File: src/rtl/fpu_writeback.sv
// fpu_writeback
// Write-back merge unit between the FPU result stream and the single
// register-file write port.
//  - Integer-pipe writes always win the port.
//  - FPU results are queued in a DEPTH-entry FIFO and leave in arrival order.
//  - A per-float-register scoreboard (busy) tracks results still in flight.
//    It drives stall (no room or WAW) and hazard (RAW) back to decode.
//
// Parameters: DEPTH  FPU result FIFO entries (2..8)
// Config macro: FPU_WB_BYPASS_EN
//   When defined, an FPU result goes straight to the port if the FIFO is
//   empty and no integer write is present (1-cycle latency).
//   When undefined, every FPU result passes through the FIFO (2 cycles minimum).
//
// Ports:
//   clk, rst_n (synchronous, active-low)
//   issue_valid/issue_addr           decode issues an FPU op
//   src_a/src_b, src_a_use/src_b_use float sources of the op in decode
//   fpu_enable/addr/data/float       FPU result stream
//   int_enable/addr/data/float       integer-pipe write
//   wr_enable/addr/data/float        registered register-file write port
//   stall, hazard                    combinational decode controls
//   busy                             per-float-register pending mask
module fpu_writeback #(
    parameter int DEPTH = 4
) (
    input  logic        clk,
    input  logic        rst_n,
    input  logic        issue_valid,
    input  logic [4:0]  issue_addr,
    input  logic [4:0]  src_a,
    input  logic [4:0]  src_b,
    input  logic        src_a_use,
    input  logic        src_b_use,
    input  logic        fpu_enable,
    input  logic [4:0]  fpu_addr,
    input  logic [31:0] fpu_data,
    input  logic        fpu_float,
    input  logic        int_enable,
    input  logic [4:0]  int_addr,
    input  logic [31:0] int_data,
    input  logic        int_float,
    output logic        wr_enable,
    output logic [4:0]  wr_addr,
    output logic [31:0] wr_data,
    output logic        wr_float,
    output logic        stall,
    output logic        hazard,
    output logic [31:0] busy
);
    localparam int PTR_W = (DEPTH > 1) ? $clog2(DEPTH) : 1;
    localparam int CNT_W = $clog2(DEPTH + 1);
    localparam logic [CNT_W-1:0] DEPTH_C  = CNT_W'(DEPTH);
    localparam logic [CNT_W-1:0] ZERO_C   = CNT_W'(0);
    localparam logic [CNT_W-1:0] ONE_C    = CNT_W'(1);
    localparam logic [PTR_W-1:0] LAST_PTR = PTR_W'(DEPTH - 1);
    localparam logic [PTR_W-1:0] PTR_ZERO = PTR_W'(0);
`ifdef FPU_WB_BYPASS_EN
    localparam logic BYPASS_EN = 1'b1;
`else
    localparam logic BYPASS_EN = 1'b0;
`endif

    typedef enum logic [1:0] {SRC_NONE, SRC_INT, SRC_FIFO, SRC_BYP} src_e;

    // FIFO pointers wrap modulo DEPTH, which need not be a power of two
    function automatic logic [PTR_W-1:0] ptr_inc(input logic [PTR_W-1:0] p);
        logic [PTR_W-1:0] r;
        if (p == LAST_PTR) begin
            r = PTR_ZERO;
        end else begin
            r = p + PTR_W'(1);
        end
        return r;
    endfunction

    logic [4:0]       q_addr_r  [DEPTH];
    logic [31:0]      q_data_r  [DEPTH];
    logic             q_float_r [DEPTH];
    logic [PTR_W-1:0] wr_ptr_r, rd_ptr_r;
    logic [CNT_W-1:0] count_r, count_nxt_s;
    logic [3:0]       pending_r, pending_nxt_s;
    logic [31:0]      busy_r, busy_nxt_s;
    logic             wr_enable_r, wr_float_r, wr_fpu_r;
    logic [4:0]       wr_addr_r;
    logic [31:0]      wr_data_r;

    src_e             src_s;
    logic             pop_s, push_s, bypass_s, accept_s, stall_s;
    logic [4:0]       occ_s;
    logic             wr_enable_s, wr_float_s, wr_fpu_s;
    logic [4:0]       wr_addr_s;
    logic [31:0]      wr_data_s;
    logic [31:0]      clr_mask_s, set_mask_s;

    // Decode controls: FIFO slots must cover every result still in flight
    always_comb begin
        occ_s    = 5'(count_r) + 5'(pending_r);
        stall_s  = (occ_s >= 5'(DEPTH)) || busy_r[issue_addr];
        accept_s = issue_valid && !stall_s;
    end

    assign stall  = stall_s;
    assign hazard = (src_a_use && busy_r[src_a]) || (src_b_use && busy_r[src_b]);
    assign busy   = busy_r;

    // Port arbitration: integer, then FIFO head, then FPU bypass
    always_comb begin
        src_s    = SRC_NONE;
        pop_s    = 1'b0;
        bypass_s = 1'b0;
        if (int_enable) begin
            src_s = SRC_INT;
        end else if (count_r != ZERO_C) begin
            src_s = SRC_FIFO;
            pop_s = 1'b1;
        end else if (BYPASS_EN && fpu_enable) begin
            src_s    = SRC_BYP;
            bypass_s = 1'b1;
        end else begin
            src_s = SRC_NONE;
        end
        // a full FIFO without a pop can only be reached by a protocol error
        push_s = fpu_enable && !bypass_s && ((count_r != DEPTH_C) || pop_s);
    end

    // Next value of the registered write port
    always_comb begin
        wr_enable_s = 1'b0;
        wr_fpu_s    = 1'b0;
        wr_addr_s   = wr_addr_r;
        wr_data_s   = wr_data_r;
        wr_float_s  = wr_float_r;
        case (src_s)
            SRC_INT: begin
                wr_enable_s = 1'b1;
                wr_addr_s   = int_addr;
                wr_data_s   = int_data;
                wr_float_s  = int_float;
            end
            SRC_FIFO: begin
                wr_enable_s = 1'b1;
                wr_fpu_s    = 1'b1;
                wr_addr_s   = q_addr_r[rd_ptr_r];
                wr_data_s   = q_data_r[rd_ptr_r];
                wr_float_s  = q_float_r[rd_ptr_r];
            end
            SRC_BYP: begin
                wr_enable_s = 1'b1;
                wr_fpu_s    = 1'b1;
                wr_addr_s   = fpu_addr;
                wr_data_s   = fpu_data;
                wr_float_s  = fpu_float;
            end
            default: begin
                wr_enable_s = 1'b0;
            end
        endcase
    end

    // FIFO occupancy, in-flight count and scoreboard next state
    always_comb begin
        case ({push_s, pop_s})
            2'b10:   count_nxt_s = count_r + ONE_C;
            2'b01:   count_nxt_s = count_r - ONE_C;
            default: count_nxt_s = count_r;
        endcase
        pending_nxt_s = pending_r;
        if (accept_s) begin
            pending_nxt_s = pending_nxt_s + 4'd1;
        end else begin
            pending_nxt_s = pending_nxt_s;
        end
        // an unexpected result leaves pending at zero
        if (fpu_enable && (pending_r != 4'd0)) begin
            pending_nxt_s = pending_nxt_s - 4'd1;
        end else begin
            pending_nxt_s = pending_nxt_s;
        end
        // busy clears the cycle after the FPU write shows on the port
        clr_mask_s = (wr_enable_r && wr_fpu_r) ? (32'd1 << wr_addr_r) : 32'd0;
        set_mask_s = accept_s ? (32'd1 << issue_addr) : 32'd0;
        busy_nxt_s = (busy_r & ~clr_mask_s) | set_mask_s;
    end

    // State registers with synchronous active-low reset
    always_ff @(posedge clk) begin
        if (!rst_n) begin
            wr_ptr_r    <= PTR_ZERO;
            rd_ptr_r    <= PTR_ZERO;
            count_r     <= ZERO_C;
            pending_r   <= 4'd0;
            busy_r      <= 32'd0;
            wr_enable_r <= 1'b0;
            wr_fpu_r    <= 1'b0;
            wr_addr_r   <= 5'd0;
            wr_data_r   <= 32'd0;
            wr_float_r  <= 1'b0;
            for (int i = 0; i < DEPTH; i++) begin
                q_addr_r[i]  <= 5'd0;
                q_data_r[i]  <= 32'd0;
                q_float_r[i] <= 1'b0;
            end
        end else begin
            count_r     <= count_nxt_s;
            pending_r   <= pending_nxt_s;
            busy_r      <= busy_nxt_s;
            wr_enable_r <= wr_enable_s;
            wr_fpu_r    <= wr_fpu_s;
            wr_addr_r   <= wr_addr_s;
            wr_data_r   <= wr_data_s;
            wr_float_r  <= wr_float_s;
            if (push_s) begin
                q_addr_r[wr_ptr_r]  <= fpu_addr;
                q_data_r[wr_ptr_r]  <= fpu_data;
                q_float_r[wr_ptr_r] <= fpu_float;
                wr_ptr_r            <= ptr_inc(wr_ptr_r);
            end else begin
                wr_ptr_r <= wr_ptr_r;
            end
            if (pop_s) begin
                rd_ptr_r <= ptr_inc(rd_ptr_r);
            end else begin
                rd_ptr_r <= rd_ptr_r;
            end
        end
    end

    assign wr_enable = wr_enable_r;
    assign wr_addr   = wr_addr_r;
    assign wr_data   = wr_data_r;
    assign wr_float  = wr_float_r;

endmodule

File: config.mk
export PLATFORM = ihp-sg13g2
export DESIGN_NAME = fpu_writeback
export DESIGN_NICKNAME = d
export VERILOG_FILES = /design/src/rtl/fpu_writeback.sv
export SDC_FILE = /design/constraint.sdc
export NUM_CORES = 1
export LEC_CHECK = 0
export BUFFER_PORTS_ARGS = -buffer_cell sg13g2_buf_2
export CAP_MARGIN = 10
export CORE_MARGIN = 22
export CORE_UTILIZATION = 55
export CTS_BUF_LIST = sg13g2_buf_8 sg13g2_buf_16
export CTS_CLUSTER_SIZE = 6
export DETAILED_ROUTE_END_ITERATION = 8
export GPL_ROUTABILITY_DRIVEN = 0
export PLACE_DENSITY_LB_ADDON = 0.1
export SETUP_SLACK_MARGIN = 0.2
export SYNTH_ARGS = -nofsm -noshare
export SYNTH_HDL_FRONTEND = slang
export SYNTH_SLANG_ARGS = --single-unit
File: constraint.sdc
create_clock -name clk -period 1.92 [get_ports clk]
set_input_delay 0.288 -clock clk [delete_from_list [all_inputs] [get_ports clk]]
set_output_delay 0.288 -clock clk [all_outputs]
set_load 0.05 [all_outputs]
# Word level (Yosys, flattened, before mapping)

Memory sizes are Yosys's and may differ from the RTL's. A register that Yosys moved wholly into a read port is not among the register bits.
Index checks and enable logic that the tools add are counted.

Register bits after elaboration: 83
Bits in writable memories: 152
Bits of input ports: 98
Memories kept: 3

Add/subtract/negate cells: 7
Order comparisons: 4
Eq/ne operators: 8
Shifts and indexed selects: 2
Mux-type cells: 41
Bitwise logic cells: 3
Reduce and logical (&&, ||, !) cells: 19

Memories:

| name      | depth | bits a word | read ports | clocked after memory_dff | write ports | line | source |
|---|---|---|---|---|---|---|---|
| q_data_r  | 4     | 32          | 1          | 1                        | 4           | 78   | `logic [31:0] q_data_r [DEPTH];` |
| q_addr_r  | 4     | 5           | 1          | 1                        | 4           | 77   | `logic [4:0] q_addr_r [DEPTH];` |
| q_float_r | 4     | 1           | 1          | 1                        | 4           | 79   | `logic q_float_r [DEPTH];` |

Operators with widths:

| cell                                                                                | number |
|---|---|
| 32-bit 2-to-1 mux                                                                   | 3 |
| 32-bit one-hot mux with 3 select lines                                              | 1 |
| 1-bit by 5-bit << shifter with 32-bit output, first input constant                  | 2 |
| 32-bit bitwise AND                                                                  | 1 |
| 32-bit inverter                                                                     | 1 |
| 32-bit bitwise OR                                                                   | 1 |
| 32-bit OR reduction                                                                 | 1 |
| 2-bit 2-to-1 mux                                                                    | 13 |
| 5-bit by 6-bit less-than comparator with 1-bit output, second input constant        | 3 |
| 1-bit binary-select mux with 5-bit select                                           | 3 |
| 1-bit 2-to-1 mux                                                                    | 15 |
| 5-bit one-hot mux with 3 select lines                                               | 1 |
| 2-bit equality test, second input constant                                          | 5 |
| 4-bit 2-to-1 mux                                                                    | 2 |
| 1-bit logical AND                                                                   | 6 |
| 3-bit one-hot mux with 2 select lines                                               | 1 |
| 3-bit nonzero test                                                                  | 2 |
| 3-bit by 4-bit adder with 5-bit output                                              | 1 |
| 5-bit by 3-bit greater-or-equal comparator with 1-bit output, second input constant | 1 |
| 5-bit 2-to-1 mux                                                                    | 1 |
| 5-bit OR reduction                                                                  | 1 |
| 2-bit by 1-bit adder with 2-bit output, second input constant                       | 2 |
| 4-bit by 1-bit adder with 4-bit output, second input constant                       | 1 |
| 2-bit by 1-bit equality test with 1-bit output, second input constant               | 2 |
| other kinds (12)                                                                    | 14 |

# Longest topological paths before layout

Word-level depth: 10
Gate-level depth with buffers: 10
Depth with buffers taken out: 5

# Worst setup path before layout

Ideal clock, no wire load.

Path kind: input to output
From: in src_b[0]
To: out hazard
Data arrival time: 1.338 ns
Data required time: 1.632 ns
Slack: 0.294 ns
Cell stages on the path: 6
Path buffers: 1
Cell sequence: buf_1 -> mux4_1 -> mux4_1 -> mux2_1 -> a22oi_1 -> inv_1

Cells in the longest elaborated chain, start to end: 4

RTL lines:

| item                                      | line | source |
|---|---|---|
| from (decl)                               | 32   | `input logic [4:0] src_b,` |
| 1-bit binary-select mux with 5-bit select | 104  | `assign hazard = (src_a_use && busy_r[src_a]) \|\| (src_b_use && busy_r[src_b]);` |
| 1-bit 2-to-1 mux (not written as such)    | 104  |  |
| 1-bit logical AND                         | 104  |  |
| 1-bit logical OR                          | 104  |  |
| to (decl)                                 | 48   | `output logic hazard,` |

Every way passes these cells. The select of a mux whose other input is x is not followed.

# Worst setup path after layout

From: in issue_addr[0]
To: reg busy_r[30] (netlist: busy[30])

Cells in the longest elaborated chain, start to end: 7
Elaborated cells on any way between the ends: 8
Classes of those cells: shift (1); mux (3); bitwise (1); reduce/logical (3)

RTL lines:

| item                                      | line | source |
|---|---|---|
| from (decl)                               | 30   | `input logic [4:0] issue_addr,` |
| 1-bit binary-select mux with 5-bit select | 99   | `stall_s = (occ_s >= 5'(DEPTH)) \|\| busy_r[issue_addr];` |
| 1-bit 2-to-1 mux (not written as such)    | 99   |  |
| 1-bit logical OR                          | 99   |  |
| 1-bit zero test                           | 100  | `accept_s = issue_valid && !stall_s;` |
| 1-bit logical AND                         | 100  |  |
| 32-bit 2-to-1 mux *                       | 182  | `set_mask_s = accept_s ? (32'd1 << issue_addr) : 32'd0;` |
| 32-bit bitwise OR *                       | 183  | `busy_nxt_s = (busy_r & ~clr_mask_s) \| set_mask_s;` |
| to (signal assigned)                      | 207  | `busy_r <= busy_nxt_s;` |
| to (decl)                                 | 83   | `logic [31:0] busy_r, busy_nxt_s;` |

Mark *: on every way between the ends. The rest lies on a longest branch, timed or not. The select of a mux whose other input is x is not followed.
A chain may end at the register's enable or synchronous reset.

==> results.json <==
{
  "slew_headroom_pct": 82.7,
  "ys_top_cells_by_count": "nand2_1, dfrbpq_1, o21ai_1, inv_1, mux4_1",
  "path_max_fanout": 8,
  "ir_drop_mv": 7.95,
  "power-per-cell-area_mw_per_mm2": 466,
  "hold_ws_ps": 161,
  "grt_pass1_vias": 10200,
  "clock_skew_ps": 7.14,
  "fin_area_mm2": 0.0282,
  "synth_flop_cell": "dfrbpq_1",
  "port_buffers": 170,
  "drtIter0Drc": 435,
  "drv_fanout": 0,
  "antenna_cells": 0,
  "synth_seq_cells": 237,
  "avgSynthCellArea_um2": 18.4,
  "power.internal_w": 0.0109,
  "firstDrtPassIters": 4,
  "synth_top_area_share_pct": 50.3,
  "synthTopCellsByArea": "dfrbpq_1, mux4_1, nand2_1",
  "finalCritPeriodShare_pct": 87.0,
  "viasPerCell": 5.67,
  "grt_usage_pct": 9.99,
  "p_comb_share_pct": 8.8,
  "area_delta_synth_final_pct": 22.2,
  "die_w_um": 249,
  "finalSetupViolCount": 0,
  "switchingPower_w": 0.00226,
  "root_buffer": "buf_8",
  "grt_first_pass_wirelength_um": 72600,
  "dpl_cell_area_mm2": 0.0261,
  "synth.yosys.seq_area_share_pct": 50.3,
  "grtUsagemetal3_pct": 16.3,
  "grt_max_degree": 9,
  "overflow": 0,
  "multi_input_area_mm2": 0.00973,
  "final_nets": 1841,
  "syn_area_mm2": 0.0231,
  "end_kind": "flip-flop",
  "ios": 171,
  "synth.yosys.warnings": 1,
  "start_util_pct": 55.3,
  "cts_tree": "done",
  "worst-setup-path-type": "in -> reg",
  "crit_required_ps": 2100,
  "worst_ep_arrival_time_ps": 1850,
  "synth_most_common_cell": "nand2_1",
  "taps": 0,
  "post-route-min-period_ps": 1670,
  "wl_per_cell_um": 27.2,
  "status": "finished clean",
  "fp.coreArea_mm2": 0.0417,
  "synthCells": 1258,
  "htree_levels": 3,
  "metal2_usage_pct": 24.5,
  "cts_buffer_depth": 3,
  "setup.worst_path.start_class": "input port",
  "yosysUniqueCellTypes": 37,
  "dp_hpwl_um": 36600,
  "hold_path.class": "in -> reg",
  "finalHoldViolations": 0,
  "drv_slew": 0,
  "drive_gt1_share_pct": 16.6,
  "p_leak_nw": 1010,
  "p_sw_share_pct": 17.2,
  "p_seq_share_pct": 53.5,
  "holdBufCountCts": 0,
  "clkPwrFrac_pct": 37.7,
  "maxCapViolCount": 0,
  "n_fill_cell": 2025,
  "final-seq-area_mm2": 0.0116,
  "drt-total-wl_um": 47500,
  "clkSlewWorstSetupHoldPaths_ps": 20,
  "drc_errors": 0,
  "cts.sinks": 237,
  "dr_total_vias": 9880,
  "clk_latency_ps": 300,
  "cts_inserted_buffers": 49,
  "rows": 54,
  "fmax_mhz": 598,
  "antenna_found_initial": 0,
  "tightest_slew_ps": 433,
  "grt_setup_unrepaired": "no",
  "grt_busiest_layer": "Metal2",
  "ant_nets": 0,
  "setup_tns_ps": 0,
  "die_height_um": 249,
  "grt.metal4_usage_pct": 0,
  "die-area_mm2": 0.0620,
  "yosys.area.top_type": "dfrbpq_1"
}
[area by class of cell]
cell class	instances	share of cell area, %
Clock buffer	50	7.27
Inverter	84	1.64
Multi-Input combinational cell	827	34.5
Sequential cell	237	41.2
Tie cell	237	6.10
Timing Repair Buffer	307	9.35
[cell usage in the layout (no fill, tap or decap), types with 7 or more instances in the layout]
cell type | netlist | layout
nor2_1 | 26 | 26
buf_8 | 11 | 13
inv_1 | 83 | 83
tiehi | 1 | 237
a21oi_2 | 32 | 32
or4_1 | 32 | 32
nand2b_1 | 9 | 9
mux2_1 | 54 | 54
and2_1 | 12 | 12
nand2_1 | 302 | 302
mux4_1 | 63 | 63
buf_2 | 29 | 187
o21ai_1 | 197 | 197
a21oi_1 | 45 | 45
dfrbpq_1 | 237 | 233
buf_1 | 57 | 114
nor2b_1 | 7 | 7
nand3_1 | 7 | 7
buf_16 | 6 | 40
[worst max-delay path, cell delays in order]
cell     delay [ps]
buf_2           110
buf_2           130
mux2_2          180
mux4_1          180
mux4_1          230
buf_1           200
buf_1           180
or4_1           250
a21oi_2          80
[layer usage]
metal   share of wire (%)  wire length, µm
Metal2                 53            24900
Metal3                 46            21700
Metal4                1.6              774
Metal5                  0                0
[kinds of logic after synthesis]
| family | after synthesis | share of synthesized area, % |
|---|---|---|
| AOI/OAI and AO/OA | 280 | 11.8 |
| xor gates and xnor gates | 5 | 0.314 |
| buffers and inverters | 193 | 7.61 |
| DFF | 237 | 50.3 |
| muxes | 121 | 15.0 |
| other | 1 | 0.0314 |
| and+or+nand+nor | 421 | 14.9 |
[metrics by stage]
step	std cells	utilization [%]	setup slack, ps	power (W)
2_1_floorplan	1494	-	294	0.00793
4_1_cts	1742	67.5	212	0.0132
6_report	1742	67.6	249	0.0132
5_1_grt	1742	67.6	206	0.0135
3_3_place_gp	1691	62.6	55.7	0.00822
3_5_place_dp	1691	62.6	22.7	0.00824
[worst paths after layout]
| path | start | endpoint | depth (start not counted) | slack [ps] |
|---|---|---|---|---|
| worst min register to register | q_data_r[2][19] | q_data_r[2][19] | 2 | 290 |
| worst max-delay path | issue_addr[0] | busy[30] | 9 | 250 |
| worst max register to register | busy[11] | busy[30] | 7 | 270 |
| worst min-delay path | int_addr[3] | wr_addr[3] | 3 | 160 |
[flip-flops by register name (all words and copies together), names as in the netlist, named ones only]
signal and cells:
q_float_r 4, wr_enable 1, count_r 3, rd_ptr_r 2
busy 32, q_addr_r 20, wr_addr 5, wr_fpu_r 1
wr_float 1, wr_data 32, wr_ptr_r 2, q_data_r 128
pending_r 4
[power by group through the flow]
stage	Sequential (W)	Clock (W)	Combinational (W)
final	0.00704	0.00495	0.00116
after global routing	0.00705	0.00520	0.00125
after CTS	0.00704	0.00500	0.00115
after detailed placement	0.00709	0	0.00115
after global placement	0.00708	0	0.00113
after floorplan	0.00715	0	0.000776
[what timing repair did]
action / 4_1_cts / 5_1_grt
resized for setup: 0 / 8
endpoints found under the setup margin: 1 / 11
setup buffers: 1 / 0
(Power assumes the default switching activity.)
